<file path="config.mk">
export PLATFORM = asap7
export DESIGN_NAME = bcd_converter
export DESIGN_NICKNAME = d
export VERILOG_FILES = /design/src/rtl/bcd_converter_pkg.sv /design/src/rtl/bcd_converter_digit_adjust.sv /design/src/rtl/bcd_converter.sv
export SDC_FILE = /design/constraint.sdc
export NUM_CORES = 1
export LEC_CHECK = 0
export BUFFER_PORTS_ARGS = -buffer_cell BUFx4_ASAP7_75t_R
export CORE_UTILIZATION = 35
export CORNER = WC
export DETAILED_ROUTE_END_ITERATION = 8
export PLACE_DENSITY = 0.56
export REMOVE_ABC_BUFFERS = 1
export SLEW_MARGIN = 30
export SYNTH_ARGS = -nofsm -noshare
export SYNTH_HDL_FRONTEND = slang
export SYNTH_SLANG_ARGS = --single-unit
</file>
<file path="constraint.sdc">
# times in ps, capacitances in fF
create_clock -name i_clock -period 850 [get_ports i_clock]
set_input_delay 170 -clock i_clock [delete_from_list [all_inputs] [get_ports i_clock]]
set_output_delay 170 -clock i_clock [all_outputs]
set_load 3 [all_outputs]
</file>
<file path="src/rtl/bcd_converter_pkg.sv">
// Shared definitions for the binary-to-BCD converter: state encoding,
// digit width and the digit-count sizing rule.
package bcd_converter_pkg;

    typedef enum logic [1:0] {
        IDLE  = 2'd0,
        SHIFT = 2'd1,
        DONE  = 2'd2
    } state_t;

    localparam int BCD_DIGIT_W = 4;

    // Smallest digit count d such that 10^d > 2^n, i.e. every n-bit value fits.
    function automatic int min_digits(input int n);
        longint unsigned pow2;
        longint unsigned pow10;
        int              d;
        pow2  = 64'd1 << n;
        pow10 = 64'd1;
        d     = 0;
        while (pow10 <= pow2) begin
            pow10 = pow10 * 64'd10;
            d     = d + 1;
        end
        return d;
    endfunction

endpackage

</file>
<file path="src/rtl/bcd_converter_digit_adjust.sv">
// Double-dabble digit correction: a BCD digit of 5 or more gets +3 so that
// the following left shift carries correctly into the next decimal digit.
module bcd_digit_adjust
    import bcd_converter_pkg::*;
(
    input  logic [BCD_DIGIT_W-1:0] digit,
    output logic [BCD_DIGIT_W-1:0] adjusted
);

    always_comb begin
        adjusted = digit;
        if (digit >= 4'd5) begin
            adjusted = digit + 4'd3;
        end
    end

endmodule

</file>
<file path="src/rtl/bcd_converter.sv">
// Sequential shift-and-add-3 binary-to-BCD converter: one bit per clock,
// fixed N-cycle conversion, start/finished pulse handshake.
module bcd_converter
    import bcd_converter_pkg::*;
#(
    parameter int N      = 8,
    parameter int DIGITS = 3
) (
    input  logic                            i_clock,
    input  logic                            i_reset,
    input  logic                            i_start,
    input  logic [N-1:0]                    i_binary,
    output logic                            o_busy,
    output logic                            o_finished,
    output logic [BCD_DIGIT_W*DIGITS-1:0]   o_bcd
);

    localparam int BCD_W  = BCD_DIGIT_W * DIGITS;
    localparam int WORK_W = BCD_W + N;
    localparam int CNT_W  = $clog2(N + 1);

    if (DIGITS < min_digits(N)) begin : g_digits_check
        $error("bcd_converter: DIGITS too small to hold every N-bit value");
    end

    state_t             state;
    state_t             next_state;
    logic [CNT_W-1:0]   count;
    // {scratch, binary}: BCD digits on top, unconverted bits below.
    logic [WORK_W-1:0]  work;
    logic [WORK_W-1:0]  work_adj;
    logic [WORK_W-1:0]  shifted;
    logic [BCD_W-1:0]   adjusted;
    logic               accept;
    logic               last_shift;

    for (genvar d = 0; d < DIGITS; d++) begin : g_adjust
        bcd_digit_adjust u_adjust (
            .digit    (work[N + BCD_DIGIT_W*d +: BCD_DIGIT_W]),
            .adjusted (adjusted[BCD_DIGIT_W*d +: BCD_DIGIT_W])
        );
    end

    always_comb begin
        work_adj   = {adjusted, work[N-1:0]};
        shifted    = work_adj << 1;
        accept     = i_start && ((state == IDLE) || (state == DONE));
        last_shift = (state == SHIFT) && (count == CNT_W'(1));
    end

    always_ff @(posedge i_clock) begin
        if (i_reset) begin
            state <= IDLE;
        end else begin
            state <= next_state;
        end
    end

    always_comb begin
        next_state = state;
        case (state)
            IDLE:    if (i_start) next_state = SHIFT;
            SHIFT:   if (count == CNT_W'(1)) next_state = DONE;
            DONE:    next_state = i_start ? SHIFT : IDLE;
            default: next_state = IDLE;
        endcase
    end

    always_comb begin
        o_busy     = (state == SHIFT);
        o_finished = (state == DONE);
    end

    // o_bcd is a holding register: only the final shift of a conversion updates it.
    always_ff @(posedge i_clock) begin
        if (i_reset) begin
            count <= '0;
            work  <= '0;
            o_bcd <= '0;
        end else if (accept) begin
            count <= CNT_W'(N);
            work  <= {{BCD_W{1'b0}}, i_binary};
        end else if (state == SHIFT) begin
            count <= count - CNT_W'(1);
            work  <= shifted;
            if (last_shift) begin
                o_bcd <= shifted[WORK_W-1:N];
            end
        end
    end

endmodule

</file>
==> results.ini, run 1 <==
[outcome]
result_of_the_run=complete, no violations

[placement]
placement.io_buffers=24
gp_routability_congestion=0.529
place.detailed.hpwl_um=352
detailedPlace.worstSlack_ps=296

[synthesis]
synthDominantCellAreaShare=0.375
synth_async_sr_flop_share=0
xor_xnor_share_of_the_synthesized_area=0.0163
largest_cells_by_area_after_synthesis=DFFHQNx1_ASAP7_75t_R, AOI211x1_ASAP7_75t_R, AND3x1_ASAP7_75t_R, OA21x2_ASAP7_75t_R, OA211x2_ASAP7_75t_R
adder_and_majority_cell_fraction_of_the_synthesized_area=0
postSynthCellCount=227
synthSimpleGateAreaFrac=0.230
ys_ff_latch=38
ys.flop_type=DFFHQNx1_ASAP7_75t_R
compound_gate_fraction_of_synth_area=0.286
ys_types=27
area_leader_netlist=DFFHQNx1_ASAP7_75t_R
syn_area_per_cell_um2=0.130
synth_area_um2=29.5
synth.yosys.warnings=1
synth_comb_area_leader=compound AO/OA/AOI/OAI gates
synth.yosys.seq_area_share=0.375

[sta]
slew_headroom=0.472
setup_violations=0
tightestPinTransition_ps=169
final.setup.tns_ps=0
max_freq_mhz=1540
hold_violations=0
finalClockSkew_ps=10.5
rsz_0062_raised_after_global_routing=no
timing.final.crit_share=0.765
final_period_minus_worst_setup_slack_ps=650
post-route-worst-setup-slack_ps=200
drv_slew=0

[routing]
dr_wl_m4_um=45
wire_per_inst_um=1.66
drt.antenna.violating_nets=0
detail_route.vias_per_cell=6.33
detailroute.via_count=1938
routed_wirelength_um=509
detailedRoute.firstIterationViolations=54
drt_pre_antenna_iters=3
wl_m2_um=216
detailroute.wirelength.m3_um=237
drc=0

[floorplanning]
ios=25
start_util=0.363
placeableCoreArea_um2=81.3
chip_height_um=11.2
die_width_um=11.2
die_area_um2=125
row_count=33

[flow_run]
drv_cap=0

[setup_path]
critical_path_class=reg -> out
critical_path_cell_count=3
reg2reg_depth=4
max_stage_delay_ps=142
worst_setup_path_end_kind=output pin
critical_path_peak_fanout=19
path_cells=NAND2x2 -> INVx2 -> BUFx4
worst_ep_arrival_time_ps=480
cp_num_buf_inv=2
critical_path.startpoint_type=flop
critPathRequiredTime_ps=680
critical-path-slowest-cell=DFFHQNx1_ASAP7_75t_R
worst_path_dominant_cell_family=buffers and inverters

[finish]
post_route_cells_drive_above_1_share=0.342
multi_input_combinational_cell_area_um2=15.7
filler_cell_count=409
seqCellArea_um2=11.1
antenna_cells_inserted=0
design.final.nets=250
syn2layout_area_growth_pct=11.9

[hold_path]
hold_path_class=reg -> reg
hold_path_depth=1

[global_routing]
global_route_wire_length_before_repair_um=843
grt_usage=0.0526
grt_max_degree=20
grt_pass1_vias=1828
grt-ovfl-total=0

[cts]
cts_max_level=2
post_cts.resized_instances=0
clk_pin_slew_ps=56
cts_stage_hold_buffer_count=0
postCtsSetupBuffers=0
tritoncts.num_buffers=5
cts_tree=done
ctsRootBufferMaster=BUFx2_ASAP7_75t_R
clk_latency_ps=81
ctsLongestPathBuffers=2
cts_sinks=38

[power]
power_per_cell_area_nw_per_um2=2590
worst_ir_drop_on_vdd_mv=0.654
power.leakage_nw=426

[synthesized netlist by cell type (all sizes together) (2+ instances only)]
master,instances
OA211,13
NOR2,4
AOI21,8
OA21,15
BUF,20
DFFHQN,38
NAND2,15
AOI211,16
AO221,3
OR2,3
INV,24
AND3,21
OR4,2
OR3,11
AO21,10
XNOR2,3
AND2,13
OAI21,3
AND5,2
[placed cells by master (no fill, tap or decap), types with 2 or more instances in the layout]
cell	count
DFFHQNx1_ASAP7_75t_R	38
BUFx4_ASAP7_75t_R	24
INVx1_ASAP7_75t_R	23
AND3x1_ASAP7_75t_R	21
AOI211x1_ASAP7_75t_R	16
OA21x2_ASAP7_75t_R	15
NAND2x1_ASAP7_75t_R	14
AND2x2_ASAP7_75t_R	13
OA211x2_ASAP7_75t_R	13
OR3x1_ASAP7_75t_R	11
AO21x1_ASAP7_75t_R	10
AOI21x1_ASAP7_75t_R	8
BUFx2_ASAP7_75t_R	7
NOR2x1_ASAP7_75t_R	4
AO221x1_ASAP7_75t_R	3
OR2x2_ASAP7_75t_R	3
OAI21x1_ASAP7_75t_R	3
XNOR2x2_ASAP7_75t_R	3
AND5x1_ASAP7_75t_R	2
OR4x1_ASAP7_75t_R	2
[kinds of logic (layout without fill, tap and decap cells)]
logic type	after synthesis	count (layout)
buffers and inverters	44	57
xor gates and xnor gates	3	3
DFF	38	38
AOI/OAI and AO/OA	68	68
and+or+nand+nor	74	74
[final timing paths]
check | startpoint | end | slack (ps)
max | state[1]$_SDFFE_PP0P_ | o_busy | 200
min | o_bcd[6]$_SDFFE_PP0P_ | o_bcd[6]$_SDFFE_PP0P_ | 85
max reg2reg | state[1]$_SDFFE_PP0P_ | work[10]$_SDFFE_PP0P_ | 384
min reg2reg | o_bcd[6]$_SDFFE_PP0P_ | o_bcd[6]$_SDFFE_PP0P_ | 85
[power breakdown]
group          total (W)  internal, W  switching, W
Sequential     0.0000463    0.0000442    0.00000208
Clock          0.0000248    0.0000111     0.0000136
Combinational  0.0000144   0.00000697    0.00000709
Total          0.0000855    0.0000622     0.0000228
[cell type report]
type,count,share of cell area
Multi-Input combinational cell,145,0.475
Sequential cell,38,0.335
Timing Repair Buffer,25,0.0763
Tap cell,66,0.0582
Inverter,24,0.0322
Clock buffer,8,0.0229
[worst register-to-register path, stage by stage (launching register included)]
cell                  delay (ps)
DFFHQNx1_ASAP7_75t_R         142
NAND2x2_ASAP7_75t_R          103
INVx2_ASAP7_75t_R             85
OA211x2_ASAP7_75t_R           87
AOI211x1_ASAP7_75t_R          22
[per-stage QoR]
| stage | util | std cells | hold slack, ps | power [W] | cell area (um2) |
|---|---|---|---|---|---|
| finish | 0.406 | 306 | 84.5 | 0.0000855 | 33.1 |
| global route | 0.406 | 306 | 86.4 | 0.0000884 | 33.1 |
| CTS | 0.406 | 306 | 85.6 | 0.0000863 | 33.1 |
| detailed placement | 0.397 | 298 | 85.3 | 0.0000627 | 32.3 |
| global placement | 0.397 | 298 | 85.3 | 0.0000627 | 32.3 |
| floorplan | - | 207 | 81.8 | 0.0000591 | 27.8 |
[metal layers]
metal	part of all wire	track usage
M2	0.42	0.120
M3	0.47	0.0993
M4	0.088	0.0247
M5	0.018	0.0131
M6	0	0
M7	0	0
[registers in the layout (all words and copies together) (netlist names)]
| name | cells |
|---|---|
| count | 4 |
| o_bcd | 12 |
| state | 2 |
| work | 20 |
(Power assumes the default switching activity.)
==> inputs of run 2 (changes only) <==
--- a/config.mk
+++ b/config.mk
@@ -5,6 +5,7 @@
 export SDC_FILE = /design/constraint.sdc
 export NUM_CORES = 1
 export LEC_CHECK = 0
+export ABC_AREA = 1
 export BUFFER_PORTS_ARGS = -buffer_cell BUFx4_ASAP7_75t_R
 export CORE_UTILIZATION = 35
 export CORNER = WC
==> constraint.sdc (replaced) <==
# times in ps, capacitances in fF
create_clock -name i_clock -period 640 [get_ports i_clock]
set_input_delay 128 -clock i_clock [delete_from_list [all_inputs] [get_ports i_clock]]
set_output_delay 128 -clock i_clock [all_outputs]
set_load 3 [all_outputs]
==> run 2 against run 1 <==
Area after synthesis is 3.5% higher. Sequential share of layout area is 1.6 points lower. Wire length is 11% lower. Worst setup slack worse by 63 ps. Worst hold slack worse by 1.6 ps. Via count is 7.4% lower. Die area is 2.9% higher. Critical path type unchanged. Critical endpoint unchanged. Highest routed layer unchanged.
==> results.ini, run 2 <==
[outcome]
result_of_the_run=complete, no violations  ; unchanged

[synthesis]
synthDominantCellAreaShare=0.362  ; was 0.375
synthSimpleGateAreaFrac=0.233  ; was 0.230
area_leader_netlist=DFFHQNx1_ASAP7_75t_R  ; unchanged
synth.yosys.seq_area_share=0.362  ; was 0.375
postSynthCellCount=242  ; was 227
synth_comb_area_leader=compound AO/OA/AOI/OAI gates  ; unchanged
ys.flop_type=DFFHQNx1_ASAP7_75t_R  ; unchanged
xor_xnor_share_of_the_synthesized_area=0.0420  ; was 0.0163
ys_types=27  ; unchanged
syn_area_per_cell_um2=0.126  ; was 0.130 um2
largest_cells_by_area_after_synthesis=DFFHQNx1_ASAP7_75t_R, AOI21x1_ASAP7_75t_R, NOR2x1_ASAP7_75t_R, NAND2x1_ASAP7_75t_R, OAI21x1_ASAP7_75t_R  ; was DFFHQNx1_ASAP7_75t_R, AOI211x1_ASAP7_75t_R, AND3x1_ASAP7_75t_R, OA21x2_ASAP7_75t_R, OA211x2_ASAP7_75t_R
synth_top_cells_by_count=DFFHQNx1_ASAP7_75t_R, NOR2x1_ASAP7_75t_R, INVx1_ASAP7_75t_R, AOI21x1_ASAP7_75t_R, NAND2x1_ASAP7_75t_R  ; was DFFHQNx1_ASAP7_75t_R, INVx1_ASAP7_75t_R, AND3x1_ASAP7_75t_R, AOI211x1_ASAP7_75t_R, OA21x2_ASAP7_75t_R
synth.yosys.warnings=1  ; unchanged
post-synth-top-count-cell=DFFHQNx1_ASAP7_75t_R  ; unchanged
compound_gate_fraction_of_synth_area=0.267  ; was 0.286
ys_ff_latch=38  ; unchanged
synth_area_um2=30.6  ; was 29.5 um2
synth_async_sr_flop_share=0  ; unchanged
adder_and_majority_cell_fraction_of_the_synthesized_area=0  ; unchanged

[setup_path]
critPathRequiredTime_ps=512  ; was 680 ps
worstSetupStartpoint=state[1]$_SDFFE_PP0P_  ; unchanged
path_cells=INVx4 -> NOR2x2 -> BUFx4  ; was NAND2x2 -> INVx2 -> BUFx4
worst_r2r_endpoint=count[3]$_SDFFE_PP0P_  ; was work[10]$_SDFFE_PP0P_
reg2reg_depth=6  ; was 4
worst_ep_arrival_time_ps=376  ; was 480 ps
worst_setup_path_endpoint=o_busy  ; unchanged
max_stage_delay_ps=121  ; was 142 ps
worst_setup_path_end_kind=output pin  ; unchanged
critical_path.startpoint_type=flop  ; unchanged
critical_path_peak_fanout=14  ; was 19
worst_r2r_startpoint=state[0]$_SDFFE_PP0P_  ; was state[1]$_SDFFE_PP0P_
critical-path-slowest-cell=DFFHQNx1_ASAP7_75t_R  ; unchanged
critical_path_class=reg -> out  ; unchanged
regToRegSetupSlack_ps=233  ; was 384 ps

[cts]
clk_latency_ps=81  ; about the same
ctsLongestPathBuffers=2  ; unchanged
cts_tree=done  ; unchanged
cts_max_level=2  ; unchanged
cts_sinks=38  ; unchanged
post_cts.resized_instances=0  ; unchanged
postCtsSetupBuffers=0  ; unchanged
clk_pin_slew_ps=58  ; was 56 ps
ctsRootBufferMaster=BUFx2_ASAP7_75t_R  ; unchanged
cts_stage_hold_buffer_count=0  ; unchanged
tritoncts.num_buffers=5  ; unchanged

[finish]
registers.top_by_ff_count=work  ; unchanged
seqCellArea_um2=11.1  ; unchanged
final_core_util=0.407  ; was 0.406
design.final.nets=271  ; was 250
filler_cell_count=446  ; was 409
syn2layout_area_growth_pct=13.4  ; was 11.9%
post_route_cells_drive_above_1_share=0.276  ; was 0.342
most-common-layout-cells=DFFHQNx1_ASAP7_75t_R, NOR2x1_ASAP7_75t_R, INVx1_ASAP7_75t_R, NAND2x1_ASAP7_75t_R, AOI21x1_ASAP7_75t_R  ; was DFFHQNx1_ASAP7_75t_R, BUFx4_ASAP7_75t_R, INVx1_ASAP7_75t_R, AND3x1_ASAP7_75t_R, AOI211x1_ASAP7_75t_R
mostFrequentLayoutCell=DFFHQNx1_ASAP7_75t_R  ; unchanged
final_cells=329  ; was 306
antenna_cells_inserted=0  ; unchanged
multi_input_combinational_cell_area_um2=16.6  ; was 15.7 um2
largest_reg_flops=20  ; unchanged
largest_registers=work: 20 flops, o_bcd: 12 flops, count: 4 flops  ; unchanged

[global_routing]
grt_usage=0.0488  ; was 0.0526
grt_pass1_vias=1745  ; was 1828
global_route_wire_length_before_repair_um=787  ; was 843 um
grt_max_degree=24  ; was 20
grt-ovfl-total=0  ; unchanged

[floorplanning]
row_count=34  ; was 33
die_area_um2=129  ; was 125 um2
start_util=0.359  ; was 0.363
chip_height_um=11.3  ; was 11.2 um
die_width_um=11.3  ; was 11.2 um
ios=25  ; unchanged
placeableCoreArea_um2=85.3  ; was 81.3 um2

[routing]
drt_pre_antenna_iters=2  ; was 3
routed_wirelength_um=452  ; was 509 um
detailroute.via_count=1794  ; was 1938
detail_route.vias_per_cell=5.45  ; was 6.33
wire_per_inst_um=1.37  ; was 1.66 um
detailedRoute.firstIterationViolations=8  ; was 54
drt.antenna.violating_nets=0  ; unchanged
drc=0  ; unchanged

[placement]
gp_routability_congestion=0.498  ; was 0.529
place.detailed.hpwl_um=344  ; was 352 um
placement.io_buffers=24  ; unchanged
placed_cells_incl_taps=321  ; was 298
detailedPlace.worstSlack_ps=233  ; was 296 ps

[sta]
final.setup.tns_ps=0  ; unchanged
final_period_minus_worst_setup_slack_ps=504
post-route-worst-setup-slack_ps=136  ; was 200 ps
timing.final.crit_share=0.787
finalClockSkew_ps=9.41  ; was 10.5 ps
drv_slew=0  ; unchanged
rsz_0062_raised_after_global_routing=no  ; unchanged
setup_violations=0  ; unchanged
hold_violations=0  ; unchanged
slew_headroom=0.505  ; was 0.472
max_freq_mhz=1990
tightestPinTransition_ps=159  ; was 169 ps

[power]
power_per_cell_area_nw_per_um2=3590  ; was 2590 nW/um2
worst_ir_drop_on_vdd_mv=1.13  ; was 0.654 mV
power.leakage_nw=432  ; was 426 nW

[flow_run]
drv_cap=0  ; unchanged

[hold_path]
hold_path_depth=2  ; was 1
hold_path_class=in -> reg  ; was reg -> reg

run 2: cell types whose count changed in the layout (fill, tap and decap cells not counted), moves of 5 or more:
cell	delta
AO21x1_ASAP7_75t_R	+6
AOI21x1_ASAP7_75t_R	+18
INVx1_ASAP7_75t_R	+7
XOR2x2_ASAP7_75t_R	+5
AOI211x1_ASAP7_75t_R	-16
NOR2x1_ASAP7_75t_R	+27
AND3x1_ASAP7_75t_R	-18
OR3x1_ASAP7_75t_R	-10
NAND2x1_ASAP7_75t_R	+12
AND2x2_ASAP7_75t_R	-11
OAI21x1_ASAP7_75t_R	+14
OA211x2_ASAP7_75t_R	-12
run 2: layout make-up:
| cell class | instances | share of cell area |
|---|---|---|
| sequential | 38 | 0.319 |
| clock buffer | 7 | 0.0223 |
| multi-input combinational | 155 | 0.478 |
| timing repair buffer | 25 | 0.0727 |
| tap | 68 | 0.0572 |
| clock inverter | 1 | 0.00210 |
| inverter | 35 | 0.0488 |
run 2: per-layer routing:
metal	wire, um	global-route usage	share of wire	up-vias
M1	-	-	-	794
M2	209	0.115	0.46	936
M3	200	0.0876	0.44	42
M4	21	0.0180	0.046	22
M5	20	0.0190	0.044	0
M6	0	0	0	0
M7	0	0	0	-
run 2: through the flow:
step / total power [W] / instance area, um2 / hold slack [ps]
2_1_floorplan: 0.0000870 / 29.3 / 80.7
3_5_place_dp: 0.0000918 / 33.8 / 85.2
4_1_cts: 0.000126 / 34.7 / 79.2
6_report: 0.000125 / 34.7 / 82.9
3_3_place_gp: 0.0000918 / 33.8 / 86.4
5_1_grt: 0.000129 / 34.7 / 76.7
run 2: cells by family (layout without fill, tap and decap cells):
group           count (synthesis)  count (layout)
compound gates                 75              75
simple gates                   72              72
buf+inv                        49              68
flops                          38              38
xor+xnor                        8               8
run 2: power by group:
group | switching [W] | internal (W) | total, W
clock network | 0.0000184 | 0.0000170 | 0.0000354
logic | 0.0000143 | 0.0000112 | 0.0000259
registers | 0.00000351 | 0.0000597 | 0.0000633
total | 0.0000362 | 0.0000879 | 0.000125
run 2: how the worst min path moves through the flow:
stage	start	end	slack (ps)
floorplan	work[2]$_SDFFE_PP0P_	work[2]$_SDFFE_PP0P_	81
global placement	work[2]$_SDFFE_PP0P_	work[2]$_SDFFE_PP0P_	86
detailed placement	work[2]$_SDFFE_PP0P_	work[2]$_SDFFE_PP0P_	85
CTS	i_reset	count[3]$_SDFFE_PP0P_	79
global route	i_reset	count[3]$_SDFFE_PP0P_	77
finish	i_reset	o_bcd[7]$_SDFFE_PP0P_	83
run 2: critical path: cells and delay by family, from the launching register on:
kind	cells	cell delay, ps
buffers and inverters	2	116
DFF	1	121
and+or+nand+nor	1	55
==> inputs of run 3 (changes only) <==
--- a/config.mk
+++ b/config.mk
@@ -5,7 +5,7 @@
 export SDC_FILE = /design/constraint.sdc
 export NUM_CORES = 1
 export LEC_CHECK = 0
-export ABC_AREA = 1
+export ABC_AREA = 0
 export BUFFER_PORTS_ARGS = -buffer_cell BUFx4_ASAP7_75t_R
 export CORE_UTILIZATION = 35
 export CORNER = WC
==> constraint.sdc (replaced) <==
# times in ps, capacitances in fF
create_clock -name i_clock -period 470 [get_ports i_clock]
set_input_delay 94 -clock i_clock [delete_from_list [all_inputs] [get_ports i_clock]]
set_output_delay 94 -clock i_clock [all_outputs]
set_load 3 [all_outputs]
==> run 3 against run 2 <==
Wire length grew 13%. Critical path depth grew 1. Worst hold slack lost 38 ps. Worst setup slack lost 110 ps. Clock skew shrank 1.8 ps. Count of clock-buffer cells in the layout grew 1.
==> results.ini, run 3 (same netlist as run 1, synthesis figures left out) <==
[outcome]
result_of_the_run=complete, no violations  ; unchanged

[setup_path]
critPathRequiredTime_ps=376  ; was 512 ps
critical_path_peak_fanout=7  ; was 14
critical_path_class=reg -> out  ; unchanged
worst_ep_arrival_time_ps=349  ; was 376 ps
path_cells=BUFx2 -> INVx1 -> AND2x2 -> BUFx4  ; was INVx4 -> NOR2x2 -> BUFx4
critical_path.startpoint_type=flop  ; unchanged
worst_r2r_endpoint=o_bcd[1]$_SDFFE_PP0P_  ; was count[3]$_SDFFE_PP0P_
max_stage_delay_ps=102  ; was 121 ps
reg2reg_depth=5  ; was 6
critical-path-slowest-cell=DFFHQNx1_ASAP7_75t_R  ; unchanged
regToRegSetupSlack_ps=113  ; was 233 ps
worst_setup_path_end_kind=output pin  ; unchanged
worst_r2r_startpoint=count[1]$_SDFFE_PP0P_  ; was state[0]$_SDFFE_PP0P_

[sta]
final_period_minus_worst_setup_slack_ps=443
setup_violations=0  ; unchanged
timing.final.crit_share=0.943
max_freq_mhz=2260
rsz_0062_raised_after_global_routing=no  ; unchanged
tightestPinTransition_ps=165  ; was 159 ps
drv_slew=0  ; unchanged
finalClockSkew_ps=7.63  ; was 9.41 ps
hold_violations=0  ; unchanged
worst_hold_slack_ps=44.7  ; was 82.9 ps
slew_headroom=0.485  ; was 0.505
final.setup.tns_ps=0  ; unchanged

[routing]
routed_wirelength_um=512  ; was 452 um
detailedRoute.firstIterationViolations=67  ; was 8
drt_pre_antenna_iters=3  ; was 2
detailroute.wirelength.m3_um=243  ; was 200 um
wl_m2_um=215  ; was 209 um
wire_per_inst_um=1.64  ; was 1.37 um
drt.antenna.violating_nets=0  ; unchanged
drc=0  ; unchanged
dr_wl_m4_um=43  ; was 21 um
detail_route.vias_per_cell=6.35  ; was 5.45
detailroute.via_count=1989  ; was 1794

[hold_path]
hold_path_class=in -> reg  ; unchanged
holdCritStartpoint=i_reset  ; unchanged
hold_path_depth=2  ; unchanged
hold-path-endpoint=o_bcd[5]$_SDFFE_PP0P_  ; was o_bcd[7]$_SDFFE_PP0P_

[finish]
syn2layout_area_growth_pct=13.7  ; was 13.4%
mostFrequentLayoutCell=DFFHQNx1_ASAP7_75t_R  ; unchanged
design.final.nets=257  ; was 271
fin_area_um2=33.6  ; was 34.7 um2
seqCellArea_um2=11.1  ; unchanged
filler_cell_count=418  ; was 446
antenna_cells_inserted=0  ; unchanged
multi_input_combinational_cell_area_um2=15.7  ; was 16.6 um2
post_route_cells_drive_above_1_share=0.360  ; was 0.276
final_cells=313  ; was 329
largest_registers=work: 20 flops, o_bcd: 12 flops, count: 4 flops  ; unchanged
registers.top_by_ff_count=work  ; unchanged
most-common-layout-cells=DFFHQNx1_ASAP7_75t_R, BUFx4_ASAP7_75t_R, INVx1_ASAP7_75t_R, AND3x1_ASAP7_75t_R, AOI211x1_ASAP7_75t_R  ; was DFFHQNx1_ASAP7_75t_R, NOR2x1_ASAP7_75t_R, INVx1_ASAP7_75t_R, NAND2x1_ASAP7_75t_R, AOI21x1_ASAP7_75t_R
largest_reg_flops=20  ; unchanged

[floorplanning]
start_util=0.363  ; was 0.359
die_width_um=11.2  ; was 11.3 um
ios=25  ; unchanged
die_area_um2=125  ; was 129 um2
chip_height_um=11.2  ; was 11.3 um
placeableCoreArea_um2=81.3  ; was 85.3 um2
row_count=33  ; was 34

[cts]
clk_latency_ps=80  ; was 81 ps
clk_pin_slew_ps=57  ; was 58 ps
cts_sinks=38  ; unchanged
tritoncts.num_buffers=5  ; unchanged
cts_stage_hold_buffer_count=0  ; unchanged
cts_max_level=2  ; unchanged
ctsLongestPathBuffers=2  ; unchanged
cts_tree=done  ; unchanged
ctsRootBufferMaster=BUFx2_ASAP7_75t_R  ; unchanged

[placement]
placement.io_buffers=24  ; unchanged
gp_routability_congestion=0.542  ; was 0.498
place.detailed.hpwl_um=360  ; was 344 um
dpl_cell_area_um2=32.8  ; was 33.8 um2
placed_cells_incl_taps=305  ; was 321

[global_routing]
grt-ovfl-total=0  ; unchanged
grt_pass1_vias=1877  ; was 1745
global_route_wire_length_before_repair_um=849  ; was 787 um
grt_max_degree=19  ; was 24
grt_usage=0.0532  ; was 0.0488

[power]
worst_ir_drop_on_vdd_mv=1.38  ; was 1.13 mV
fin_total_pwr_w=0.000155  ; was 0.000125 W
power.leakage_nw=436  ; was 432 nW
power_per_cell_area_nw_per_um2=4620  ; was 3590 nW/um2

[flow_run]
drv_cap=0  ; unchanged

==> run 3: how the worst max path moves through the flow <==
stage,startpoint,end,slack (ps)
floorplan,state[0]$_SDFFE_PP0P_,work[10]$_SDFFE_PP0P_,-33
global placement,state[1]$_SDFFE_PP0P_,o_busy,117
detailed placement,state[1]$_SDFFE_PP0P_,o_busy,112
CTS,state[1]$_SDFFE_PP0P_,o_busy,13
global route,state[1]$_SDFFE_PP0P_,o_finished,10
finish,state[1]$_SDFFE_PP0P_,o_finished,27
==> run 3: metal layers <==
| metal | vias to the layer above | share of wire | GRT usage |
|---|---|---|---|
| M1 | 823 | - | - |
| M2 | 1071 | 0.42 | 0.120 |
| M3 | 80 | 0.47 | 0.101 |
| M4 | 15 | 0.084 | 0.0240 |
| M5 | 0 | 0.018 | 0.0142 |
| M6 | 0 | 0 | 0 |
| M7 | - | 0 | 0 |
==> run 3: area by class of cell <==
cell class	count	area share
Inverter	24	0.0321
Clock buffer	8	0.0226
Timing Repair Buffer	32	0.0903
Tap cell	66	0.0573
Sequential cell	38	0.330
Multi-Input combinational cell	145	0.468
==> run 3: per-stage QoR <==
stage	util	setup WS [ps]
floorplan	-	-32.8
global placement	0.403	117
detailed placement	0.403	112
CTS	0.413	13.3
global route	0.413	9.96
finish	0.413	26.9
==> run 3: worst max-delay path, delay by kind of cell, from the launching register on <==
kind / cells / cell delay (ps)
buf+inv: 3 / 129
flops: 1 / 102
simple gates: 1 / 39
==> run 3: where the power goes <==
group | internal, W | leakage (nW) | switching, W | total (W)
Clock | 0.0000201 | 11.8 | 0.0000249 | 0.0000450
Combinational | 0.0000130 | 325 | 0.0000130 | 0.0000264
Sequential | 0.0000799 | 99.2 | 0.00000375 | 0.0000837
==> run 3: timing repair <==
action                     in CTS  in global routing
setup endpoints to repair       0                  1
setup buffers                   0                  0
resized for setup               0                  1
